===== config.mk =====
export PLATFORM = ihp-sg13g2
export DESIGN_NAME = interrupt_controller
export DESIGN_NICKNAME = d
export VERILOG_FILES = /design/src/rtl/interrupt_controller.sv
export SDC_FILE = /design/constraint.sdc
export NUM_CORES = 1
export LEC_CHECK = 0
export BUFFER_PORTS_ARGS = -buffer_cell sg13g2_buf_2
export CAP_MARGIN = 20
export CORE_MARGIN = 18
export CORE_UTILIZATION = 40
export CTS_CLUSTER_DIAMETER = 40
export CTS_CLUSTER_SIZE = 5
export DETAILED_ROUTE_END_ITERATION = 10
export PLACE_DENSITY_LB_ADDON = 0.08
export SLEW_MARGIN = 20
export SYNTH_ARGS = -nofsm -noshare
export SYNTH_HDL_FRONTEND = slang
export SYNTH_SLANG_ARGS = --single-unit
export TNS_END_PERCENT = 30

===== constraint.sdc =====
create_clock -name clk -period 2.6 [get_ports clk]
set_input_delay 0.52 -clock clk [delete_from_list [all_inputs] [get_ports clk]]
set_output_delay 0.52 -clock clk [all_outputs]
set_load 0.05 [all_outputs]

===== src/rtl/interrupt_controller.sv =====
// interrupt_controller
//
// Collects level-sensitive device interrupt requests, selects the
// highest-priority pending device (bit 0 highest), squashes fetch for a
// programmable number of non-stalled cycles, then issues a single-cycle
// acknowledge to the system register file and to the serviced device.
// Further interrupts are held off until RETI retires.
//
// Ports
//   clk        in   system clock, rising edge
//   reset      in   asynchronous, active-low; clears all state
//   irq        in   [NDEV]  level-sensitive requests, bit 0 highest priority
//   ie         in   global interrupt enable
//   pipeStall  in   pipeline cannot advance; drain count frozen
//   isReti     in   RETI retiring this cycle
//   flush      out  squash fetch while draining
//   inta       out  one-cycle acknowledge to the system register file
//   idn        out  [DBITS] winner index + 1 while inta=1, else 0
//   devAck     out  [NDEV]  one-hot, one-cycle acknowledge to the device
//   busy       out  interrupt in service
//
// State table
//   IDLE    | waiting for an enabled pending request
//   DRAIN   | flushing the pipeline, counting non-stalled cycles
//   ACK     | single acknowledge cycle (inta, idn, devAck)
//   SERVICE | handler running, waits for RETI

module interrupt_controller #(
  parameter int DBITS        = 32,
  parameter int NDEV         = 4,
  parameter int DRAIN_CYCLES = 3
) (
  input  logic             clk,
  input  logic             reset,
  input  logic [NDEV-1:0]  irq,
  input  logic             ie,
  input  logic             pipeStall,
  input  logic             isReti,
  output logic             flush,
  output logic             inta,
  output logic [DBITS-1:0] idn,
  output logic [NDEV-1:0]  devAck,
  output logic             busy
);

  typedef enum logic [1:0] {
    IDLE    = 2'd0,
    DRAIN   = 2'd1,
    ACK     = 2'd2,
    SERVICE = 2'd3
  } state_t;

  state_t          state;
  logic [NDEV-1:0] pending;
  logic [3:0]      winner;
  logic [3:0]      drain_cnt;
  logic [3:0]      first_idx;
  logic [4:0]      winner_inc;

  // Lowest set index wins; scanning downward lets the lowest overwrite last.
  always_comb begin
    first_idx = '0;
    for (int i = NDEV - 1; i >= 0; i--) begin
      if (pending[i]) first_idx = 4'(i);
    end
  end

  assign winner_inc = {1'b0, winner} + 5'd1;

  // Outputs are registered alongside the state so each one reflects the
  // state being entered; nothing from an input reaches an output directly.
  always_ff @(posedge clk or negedge reset) begin
    if (!reset) begin
      state     <= IDLE;
      pending   <= '0;
      winner    <= '0;
      drain_cnt <= '0;
      flush     <= 1'b0;
      inta      <= 1'b0;
      idn       <= '0;
      devAck    <= '0;
      busy      <= 1'b0;
    end else begin
      pending <= irq;
      // Acknowledge outputs only ever last one cycle.
      inta    <= 1'b0;
      idn     <= '0;
      devAck  <= '0;
      case (state)
        IDLE: begin
          if (ie && |pending) begin
            winner    <= first_idx;
            drain_cnt <= 4'(DRAIN_CYCLES - 1);
            flush     <= 1'b1;
            state     <= DRAIN;
          end
        end
        DRAIN: begin
          // Dropping ie abandons the drain before stall or count matter.
          if (!ie) begin
            flush <= 1'b0;
            state <= IDLE;
          end else if (!pipeStall) begin
            if (drain_cnt == 4'd0) begin
              flush  <= 1'b0;
              inta   <= 1'b1;
              idn    <= {{(DBITS-5){1'b0}}, winner_inc};
              devAck <= NDEV'(1) << winner;
              state  <= ACK;
            end else begin
              drain_cnt <= drain_cnt - 4'd1;
            end
          end
        end
        ACK: begin
          busy  <= 1'b1;
          state <= SERVICE;
        end
        SERVICE: begin
          if (isReti) begin
            busy  <= 1'b0;
            state <= IDLE;
          end
        end
        default: begin
          state <= IDLE;
        end
      endcase
    end
  end

endmodule


=== Word-level counts from Yosys, hierarchy flattened ===
Index checks and enable logic that the tools add are counted.

* Output and inout port bits: 39
* Bits of input ports: 9
* Flip-flop bits (word level): 53
* Word-level logic and storage cells: 67

* Equality and inequality tests: 10
* Add/sub/neg operators: 2
* Reduce and logical (&&, ||, !) cells: 11
* Shift-type cells: 1
* Muxes and demuxes: 34

{| class="wikitable"
|+ Operators with widths
! kind !! count
|-
| 4-bit two-way mux || 10
|-
| 5-bit two-way mux || 4
|-
| 2-bit two-way mux || 7
|-
| 2-bit != test (second input constant) || 5
|-
| 1-bit two-way mux || 9
|-
| 2-bit case mux with 4 select lines || 1
|-
| 4-bit case mux with 2 select lines || 1
|-
| 4-bit AND reduction || 2
|-
| 3-bit != test (second input constant) || 2
|-
| 4-bit by 1-bit adder with 5-bit output (second input constant) || 1
|-
| 5-bit AND reduction || 1
|-
| 2-bit equality test (second input constant) || 2
|-
| 4-bit zero test || 1
|-
| 1-bit case mux with 2 select lines || 2
|-
| 2-bit AND reduction || 2
|-
| 2-bit nonzero test || 2
|-
| 4-bit OR reduction || 1
|-
| 1-bit by 4-bit left shift with 4-bit output (first input constant) || 1
|-
| 4-bit by 1-bit subtractor with 4-bit output (second input constant) || 1
|-
| 2-bit by 1-bit equality test with 1-bit output (second input constant) || 1
|-
| 2-bit zero test || 1
|-
| 1-bit logical AND || 1
|}

=== Longest topological paths before layout ===
Gate-level depths: netlist of run 1.

* Depth in word-level cells: 5
* Depth in mapped cells: 4
* Mapped depth without buffers: 4

=== Worst setup path before layout of run 1 ===
OpenSTA, ideal clock, no wires.

* Path type: input-to-reg
* Start point: input ie
* End point: register drain_cnt[0]
* Required time: 2478 ps
* Setup time: 122 ps
* Buffers on the path: 0
* Arrival time: 981 ps
* Stages: 4
* Setup slack: 1497 ps
* Cell sequence: nand2b_1 > nor3_1 > a21oi_1 > mux2_1

* Cells in the longest elaborated chain, start to end: 3
* Elaborated cells between the ends (all ways): 4
* Classes of those cells: eq/ne (2); reduce/logical (2)

{| class="wikitable"
|+ RTL lines
! element !! line !! text
|-
| start: declaration || 36 || <nowiki>input logic ie,</nowiki>
|-
| 1-bit logical AND || 91 || <nowiki>if (ie && |pending) begin</nowiki>
|-
| 2-bit != test (no source line) || - ||
|-
| 5-bit AND reduction (no source line) * || - ||
|-
| end signal: assignment || 93 || <nowiki>drain_cnt <= 4'(DRAIN_CYCLES - 1);</nowiki>
|-
| end signal: assignment || 111 || <nowiki>drain_cnt <= drain_cnt - 4'd1;</nowiki>
|-
| end: declaration || 56 || <nowiki>logic [3:0] drain_cnt;</nowiki>
|}

Every way passes the cells marked *; elsewhere a longest branch is shown, timed or not.
A chain may end at the register's enable or synchronous reset.

=== Worst setup path in the final report of run 1 ===
* Start point: input ie
* End point: register devAck[2]

* Cells in the longest elaborated chain, start to end: 2

{| class="wikitable"
|+ RTL lines
! element !! line !! text
|-
| 4-bit two-way mux || 100 || <nowiki>if (!ie) begin</nowiki>
|-
| 4-bit two-way mux || 89 || <nowiki>case (state)</nowiki>
|-
| end signal: assignment || 108 || <nowiki>devAck <= NDEV'(1) << winner;</nowiki>
|-
| end: declaration || 42 || <nowiki>output logic [NDEV-1:0] devAck,</nowiki>
|}

Every way passes these cells.

==> results.toml, run 1 <==
[outcome]
status = "finished clean"

[cts]
cts_root_buffer = "buf_2"
cts_buffers = 5
cts-resized-gates = 0
clk_path_buf_depth = 2
clk_latency_ns = 0.20
cts_tree = "done"
htreeDepth = 2
path_clk_slew_ns = 0.07
cts_setup_buffers = 0
cts_hold_buf = 0
clock-sinks = 21

[worst_setup_path]
worstPathRequired_ns = 2.68
critPathTopFamily = "simple AND/OR/NAND/NOR gates"
slowest_delay_ns = 0.24
crit_arrival_ns = 1.18
critPathMaxFanout = 5
cp_num_buf_inv = 1
slowest_stage = "nand3_1"
crit_chain = "buf_2 > nor2b_2 > nand3_1 > nor2_2 > and2_1"
crit_type = "in -> reg"
end_kind = "flip-flop"
worst_setup_path_start_kind = "primary input"

[global_route]
grt_overflow = 0
grt_pass1_vias = 692
grt_max_degree = 9
grt_use_total_pct = 4.26
grt_pass1_wl_um = 4770
antenna_found_initial = 0

[pwr]
vdd_ir_drop_max_mv = 3.04
intPower_mw = 0.627
power_frac_seq_pct = 63.8
swShare_pct = 28.6
comb_power_share_pct = 23.8
power_leakage_nw = 149
p_per_area_nw_per_um2 = 429
p_sw_mw = 0.251
clkPwrFrac_pct = 12.4

[timing]
slew_headroom_pct = 88.1
slew_violations = 0
fin_tns_setup_ns = 0
finalHoldViolCount = 0
period_share_pct = 42.2
skew_ns = 0.00832
rsz0062_at_grt = "false"
setup_ws_ns = 1.50
holdWs_ns = 0.301
setup_viol = 0
worst_pin_slew_ns = 0.299
fin_crit_ns = 1.10
timing.fmax_mhz = 912
drv_fanout = 0

[floorplanning]
rows = 17
taps = 0
fp.dieH_um = 104
ios = 48
die-area_um2 = 10700
start_util_pct = 42.2
core_um2 = 4320
fp.dieW_um = 104

[routing]
ant_nets = 0
dr.pass1.iters = 4
wl_um = 3100
wire_per_inst_um = 23.0
drc = 0
vias_per_cell = 4.89
via_count = 660
drt-initial-drc-count = 18

[cells_and_area]
multi_input_area_um2 = 530
drive_gt1_share_pct = 21.5
fill_cells = 260
nets = 143
synthToLayoutAreaGrowth_pct = 12.3
post-route-util_pct = 47.4
ff_latch_area_um2 = 1030
antennaDiodeCount = 0
design_area_um2 = 2050

[yosys]
yosysMostFrequentCell = "buf_1"
synth.distinct_cells = 24
synthTopCellsByArea = "dfrbpq_1 56%, buf_1 12%, a21oi_1 3.0%, mux2_1 3.0%, nand3_1 3.0%"
avgSynthCellArea_um2 = 16.7
synthesis.instances = 109
synth-main-ff-cell = "dfrbpq_1"
synth-seq-cells = 21
synth_area_leader_cell = "dfrbpq_1"
synth_top_area_share_pct = 56.4
synth_common_cells = "30 x buf_1, 21 x dfrbpq_1"
syn_area_um2 = 1820
ys_warn_count = 1
ys_seq_area_share_pct = 56.4

[flow_run]
drv_cap = 0

[placed_design]
pre_cts_slack_ns = 1.29
place_area_um2 = 1990
io_buffers = 18
gp_congestion = 0.528
hpwlAfterDp_um = 2500

[hold_path]
min_path_type = "reg -> reg"
-- metrics by stage --
| step | total power [mW] | cells |
|---|---|---|
| floorplan | 0.732 | 137 |
| CTS | 0.883 | 135 |
| finish | 0.879 | 135 |
| global placement | 0.772 | 127 |
| global route | 0.924 | 135 |
| detailed placement | 0.776 | 127 |
-- state kept, by name, indices dropped and copies added (netlist names) --
name and count:
state 2, flush 1, winner 2, pending 4
devAck 4, busy 1, inta 1, drain_cnt 4
idn 2
-- cell usage in the layout (no fill, tap or decap), drive strengths merged, types with 3 or more instances in the layout --
cell type,n
tielo,29
nor2,7
mux2,3
inv,10
and2,4
dfrbpq,21
nand3,6
nor3,5
buf,25
o21ai,3
a21oi,6
-- per-layer routing --
| metal | share of wire (%) | up-vias | wire length, um | GRT usage, % |
|---|---|---|---|---|
| Metal1 | - | 372 | - | - |
| Metal2 | 53 | 284 | 1630 | 10.4 |
| Metal3 | 47 | 4 | 1450 | 7.07 |
| Metal4 | 0.58 | 0 | 18 | 0 |
| Metal5 | 0 | - | 0 | 0 |
-- cell type report --
cell class	instances	area share, %
Multi-Input combinational cell	50	25.9
Sequential cell	21	50.2
Clock inverter	3	0.797
Clock buffer	5	2.21
Timing Repair Buffer	20	8.68
Inverter	7	1.95
Tie cell	29	10.3
-- worst min-delay path, cell delays in order (launching register included) --
cell,delay (ns)
dfrbpq_1,0.19
nand2b_1,0.04
o21ai_1,0.04
-- power groups by stage --
stage / logic (mW) / registers, mW / clock network (mW)
2_1_floorplan: 0.143 / 0.589 / 0
3_3_place_gp: 0.204 / 0.568 / 0
3_5_place_dp: 0.207 / 0.569 / 0
4_1_cts: 0.208 / 0.561 / 0.114
5_1_grt: 0.227 / 0.566 / 0.131
6_report: 0.209 / 0.561 / 0.109
-- cell families after synthesis --
kind of cell / count (synthesis) / synth area share [%]
compound gates: 12 / 6.46
mux: 3 / 2.99
buf+inv: 37 / 14.1
other cells: 1 / 0.398
simple gates: 34 / 18.8
xor+xnor: 1 / 0.796
flops: 21 / 56.4
-- final timing paths --
kind / startpoint / end / slack (ns) / cells past startpoint
setup reg to reg: state[0] / devAck[2] / 1.54 / 4
min in group asynchronous: reset / flush / 0.56 / 1
max in group asynchronous: reset / drain_cnt[0] / 1.75 / 2
hold reg to reg: busy / busy / 0.30 / 2
setup / recovery: ie / devAck[2] / 1.50 / 5
hold / removal: busy / busy / 0.30 / 2
(Power assumes the default switching activity.)
==> run 2, diff against run 1 <==
==> constraint.sdc (replaced) <==
create_clock -name clk -period 0.9 [get_ports clk]
set_input_delay 0.18 -clock clk [delete_from_list [all_inputs] [get_ports clk]]
set_output_delay 0.18 -clock clk [all_outputs]
set_load 0.05 [all_outputs]
==> run 2 against run 1 <==
  * Combinational power increased to 3.4 times the previous value
  * Clock power increased to 2.9 times the previous value
  * Critical endpoint is now drain_cnt[2]
  * Final cell count increased by 10%
==> results.toml, run 2 (synthesis gave the netlist of run 1 again) <==
[worst_setup_path]
slowest_stage = "dfrbpq_2"
crit_chain = "nor2b_2 > buf_1 > nand4_1 > nand3_1 > nand3_1"
crit_arrival_ns = 0.94
worstPathRequired_ns = 0.97
slowest_delay_ns = 0.20
end_kind = "flip-flop"
worst_setup_path_start_kind = "flip-flop"
cp_common_cell = "nand3_1"
critPathMaxFanout = 6
crit_type = "reg -> reg"

[placed_design]
io_buffers = 18
gp_congestion = 0.530
dp.cells = 136
pre_cts_slack_ns = 0.0299
place_area_um2 = 2060
hpwlAfterDp_um = 2530

[outcome]
status = "finished clean"

[cells_and_area]
design_area_um2 = 2170
nets = 157
fill_cells = 264
synthToLayoutAreaGrowth_pct = 18.8
post-route-util_pct = 50.2
antennaDiodeCount = 0
final_cells = 149
mostFrequentLayoutCell = "tielo"
drive_gt1_share_pct = 24.8
layout_common_cells = "29 x tielo, 26 x buf_2, 17 x dfrbpq_1"
reg_top3 = "devAck: 4 flops, drain_cnt: 4 flops, pending: 4 flops"

[pwr]
power_frac_seq_pct = 60.9
intPower_mw = 1.87
p_per_area_nw_per_um2 = 1210
fin_total_pwr_mw = 2.62
p_sw_mw = 0.751
comb_power_share_pct = 27.0
swShare_pct = 28.6
power_leakage_nw = 141
vdd_ir_drop_max_mv = 6.93
clkPwrFrac_pct = 12.1

[timing]
drv_fanout = 0
setup_ws_ns = 0.0319
worst_pin_slew_ns = 0.146
skew_ns = 0.00334
finalHoldViolCount = 0
slew_violations = 0
rsz0062_at_grt = "true"
slew_headroom_pct = 94.2
timing.fmax_mhz = 1150
fin_crit_ns = 0.868
period_share_pct = 96.5
setup_viol = 0

[floorplanning]
start_util_pct = 42.2
taps = 0
fp.dieH_um = 104
die-area_um2 = 10700
core_um2 = 4320
ios = 48
fp.dieW_um = 104
rows = 17

[global_route]
grt_overflow = 0
grt_pass1_vias = 777
grt_pass1_wl_um = 4850
grt_max_degree = 9
antenna_found_initial = 0
grt_use_total_pct = 4.30

[cts]
cts_tree = "done"
cts_buffers = 5
clk_latency_ns = 0.19
htreeDepth = 2
path_clk_slew_ns = 0.06
clock-sinks = 21
cts_hold_buf = 0
clk_path_buf_depth = 2
cts_root_buffer = "buf_2"

[routing]
wl_um = 3180
drt-initial-drc-count = 18
drc = 0
vias_per_cell = 4.77
via_count = 710
ant_nets = 0
wire_per_inst_um = 21.3
dr.pass1.iters = 4

[hold_path]
min_path_type = "in -> reg"

[flow_run]
drv_cap = 0
==> run 2: power by group through the flow <==
stage          clock network, mW  logic [mW]  registers, mW
2_1_floorplan                  0       0.414           1.70
3_3_place_gp                   0       0.659           1.61
3_5_place_dp                   0       0.661           1.61
4_1_cts                    0.335       0.666           1.59
5_1_grt                    0.377       0.775           1.61
6_report                   0.316       0.709           1.60
==> run 2: per-layer routing <==
layer | up-vias | wire length, um | GRT usage [%]
Metal4 | 0 | 13 | 0
Metal3 | 4 | 1440 | 7.03
Metal5 | - | 0 | 0
Metal1 | 400 | - | -
Metal2 | 306 | 1720 | 10.6
==> run 2: path summary, 6_finish.rpt <==
kind	startpoint	to	slack (ns)	cells past startpoint
max	state[0]	drain_cnt[2]	0.03	5
min	irq[0]	pending[0]	0.07	1
max reg2reg	state[0]	drain_cnt[2]	0.03	5
min reg2reg	flush	flush	0.30	2
max in group asynchronous	reset	idn[1]	0.49	2
min in group asynchronous	reset	pending[0]	0.21	1
==> run 2: final cells by class <==
class / count / area [um^2] / area share [%]
Clock inverter: 3 / 16.3 / 0.754
Sequential cell: 21 / 1040 / 47.8
Clock buffer: 5 / 45.4 / 2.09
Multi-Input combinational cell: 50 / 533 / 24.6
Tie cell: 29 / 210 / 9.72
Inverter: 7 / 39.9 / 1.84
Timing Repair Buffer: 34 / 285 / 13.1
==> run 2: worst max-delay path: cells and delay by family (launching register included) <==
kind / cells / cell delay [ns]
flip-flops: 1 / 0.20
buffers and inverters: 1 / 0.11
AND/OR/NAND/NOR: 4 / 0.43
==> run 2: metrics by stage <==
| step | TNS [ns] | hold slack [ns] |
|---|---|---|
| after floorplan | 0 | 0.212 |
| after global placement | 0 | 0.271 |
| after detailed placement | 0 | 0.271 |
| after CTS | 0 | 0.0570 |
| after global routing | -0.0569 | 0.0348 |
| final | 0 | 0.0670 |
==> run 2: what timing repair did <==
action                                 CTS  global route
setup buffers                            0             5
setup endpoints to repair                0             8
endpoints found under the hold margin    0             0
gates resized for setup                  0             5
==> run 3, diff against run 2 <==
--- a/config.mk
+++ b/config.mk
@@ -5,6 +5,7 @@
 export SDC_FILE = /design/constraint.sdc
 export NUM_CORES = 1
 export LEC_CHECK = 0
+export ABC_AREA = 1
 export BUFFER_PORTS_ARGS = -buffer_cell sg13g2_buf_2
 export CAP_MARGIN = 20
 export CORE_MARGIN = 18
==> run 3 against run 2 <==
  * Maximum frequency rose by 2.8%
  * Core utilization about the same
  * Area after synthesis increased by 0.70%
  * Synthesized cell count grew 14%
  * Routed wire length down 1.3%
  * Global-route usage about the same
  * Critical path type unchanged
==> results.toml, run 3 <==
[routing]
dr.pass1.iters = 4
via_count = 739
metal4_length_um = 39
wl_metal3_um = 1410
wl_um = 3140
metal2Wirelength_um = 1690
wire_per_inst_um = 19.4
drt-initial-drc-count = 21
ant_nets = 0
vias_per_cell = 4.56
drc = 0

[cells_and_area]
nets = 170
mostFrequentLayoutCell = "tielo"
antennaDiodeCount = 0
drive_gt1_share_pct = 25.3
reg_top3 = "devAck: 4 flops, drain_cnt: 4 flops, pending: 4 flops"
layout_common_cells = "29 x tielo, 24 x buf_2, 18 x dfrbpq_1"
post-route-util_pct = 50.1
synthToLayoutAreaGrowth_pct = 17.9

[cts]
cts_tree = "done"
clock-sinks = 21
clk_path_buf_depth = 2
clk_latency_ns = 0.20
cts_hold_buf = 0
cts_buffers = 5
htreeDepth = 2
cts_root_buffer = "buf_2"
path_clk_slew_ns = 0.07

[pwr]
p_sw_mw = 0.843
vdd_ir_drop_max_mv = 13.3
intPower_mw = 1.90
power_frac_seq_pct = 59.6
clkPwrFrac_pct = 12.0
power_leakage_nw = 139
comb_power_share_pct = 28.5
p_per_area_nw_per_um2 = 1270
swShare_pct = 30.7

[worst_setup_path]
cp_common_cell = "nor2_2"
crit_type = "reg -> reg"
crit_arrival_ns = 0.93
slowest_delay_ns = 0.21
worstPathRequired_ns = 0.98
critPathTopFamily = "simple AND/OR/NAND/NOR gates"
crit_start = "drain_cnt[1]"
crit_chain = "nor2_2 > nand3_1 > nor2_2 > nand2_2 > nor2_2 > nand2b_1"
r2r-start = "drain_cnt[1]"
cp_num_buf_inv = 0
slowest_stage = "dfrbpq_2"
critPathMaxFanout = 3
end_kind = "flip-flop"
worst_setup_path_start_kind = "flip-flop"

[yosys]
ys_seq_area_share_pct = 56.0
synth_top_area_share_pct = 56.0
synthesis.instances = 124
synth_area_leader_cell = "dfrbpq_1"
synth.distinct_cells = 16
synth-main-ff-cell = "dfrbpq_1"
syn_area_um2 = 1840
ys_warn_count = 1
yosysMostFrequentCell = "buf_1"
avgSynthCellArea_um2 = 14.8
synthTopCellsByArea = "dfrbpq_1 56%, buf_1 12%, nand2_1 7.1%, inv_1 4.2%, a21oi_1 3.5%"
synth_common_cells = "30 x buf_1, 21 x dfrbpq_1, 18 x nand2_1"
synth-seq-cells = 21

[flow_run]
drv_cap = 0

[global_route]
antenna_found_initial = 0
grt_max_degree = 9
grt_use_total_pct = 4.29
grt_pass1_wl_um = 4750
grt_pass1_vias = 782
grt_overflow = 0

[floorplanning]
ios = 48
core_um2 = 4320
rows = 17
taps = 0
fp.dieW_um = 104
die-area_um2 = 10800
fp.dieH_um = 104
start_util_pct = 42.5

[timing]
rsz0062_at_grt = "true"
worst_pin_slew_ns = 0.163
skew_ns = 0.0108
fin_tns_setup_ns = 0
slew_headroom_pct = 93.5
fin_crit_ns = 0.844
slew_violations = 0
finalHoldViolCount = 0
timing.fmax_mhz = 1180
drv_fanout = 0
period_share_pct = 93.8
setup_viol = 0

[placed_design]
gp_congestion = 0.541
hpwlAfterDp_um = 2480
io_buffers = 18

[hold_path]
min-delay-start = "irq[0]"
min_path_type = "in -> reg"

[outcome]
status = "finished clean"
[run 3: changes by cell type after synthesis, moves of 3 or more]
cell and delta:
nand2_2 +5, o21ai_1 +3, nor2_2 +3, mux2_1 -3
nor3_1 -5, and2_1 -4, nand2_1 +16, inv_1 +8
[run 3: layout make-up]
cell class / count / area (um^2)
fillers: 277 / 2150
multi-input cells: 56 / 495
flip-flops and latches: 21 / 1030
inverters: 16 / 96.2
clock buffers: 5 / 45.4
clock inverters: 3 / 16.3
tie cells: 29 / 210
repair buffers: 32 / 267
[run 3: cells by family after synthesis]
logic type | Yosys count | share of synthesized area, %
buffers and inverters | 46 | 17.0
and+or+nand+nor | 43 | 20.2
DFF | 21 | 56.0
AOI/OAI and AO/OA | 13 | 6.42
other | 1 | 0.395
[run 3: path summary, 6_finish.rpt]
path / end / slack [ns] / depth (start not counted)
setup / recovery: idn[1] / 0.06 / 6
setup reg to reg: idn[1] / 0.06 / 6
min in group asynchronous: state[1] / 0.20 / 1
hold / removal: pending[0] / 0.05 / 1
hold reg to reg: devAck[3] / 0.30 / 2
max in group asynchronous: devAck[2] / 0.46 / 2
[run 3: timing repair]
action	4_1_cts	5_1_grt
pin swaps	0	2
gates resized for setup	1	5
setup endpoints to repair	1	10
setup buffers	0	3
[run 3: metrics by stage]
stage | std cells | total power [mW] | hold slack [ns] | instance area (um^2) | setup slack, ns
2_1_floorplan | 152 | 2.21 | 0.212 | 2040 | 0.0723
3_3_place_gp | 151 | 2.39 | 0.271 | 2070 | 0.0525
3_5_place_dp | 151 | 2.38 | 0.271 | 2070 | 0.0396
4_1_cts | 159 | 2.71 | 0.0472 | 2130 | 0.0188
5_1_grt | 162 | 2.89 | 0.0289 | 2160 | -0.0409
6_report | 162 | 2.74 | 0.0540 | 2160 | 0.0559
[run 3: power groups by stage]
| stage | Sequential [mW] | Combinational (mW) | Clock [mW] |
|---|---|---|---|
| floorplan | 1.74 | 0.467 | 0 |
| global placement | 1.65 | 0.740 | 0 |
| detailed placement | 1.65 | 0.737 | 0 |
| CTS | 1.63 | 0.748 | 0.338 |
| global route | 1.65 | 0.874 | 0.368 |
| finish | 1.63 | 0.780 | 0.329 |
[run 3: per-layer routing]
layer / vias up / share of wire, % / track usage [%]
Metal4: 0 / 1.2 / 0.229
Metal1: 415 / - / -
Metal5: - / 0 / 0
Metal2: 316 / 54 / 10.7
Metal3: 8 / 45 / 6.76
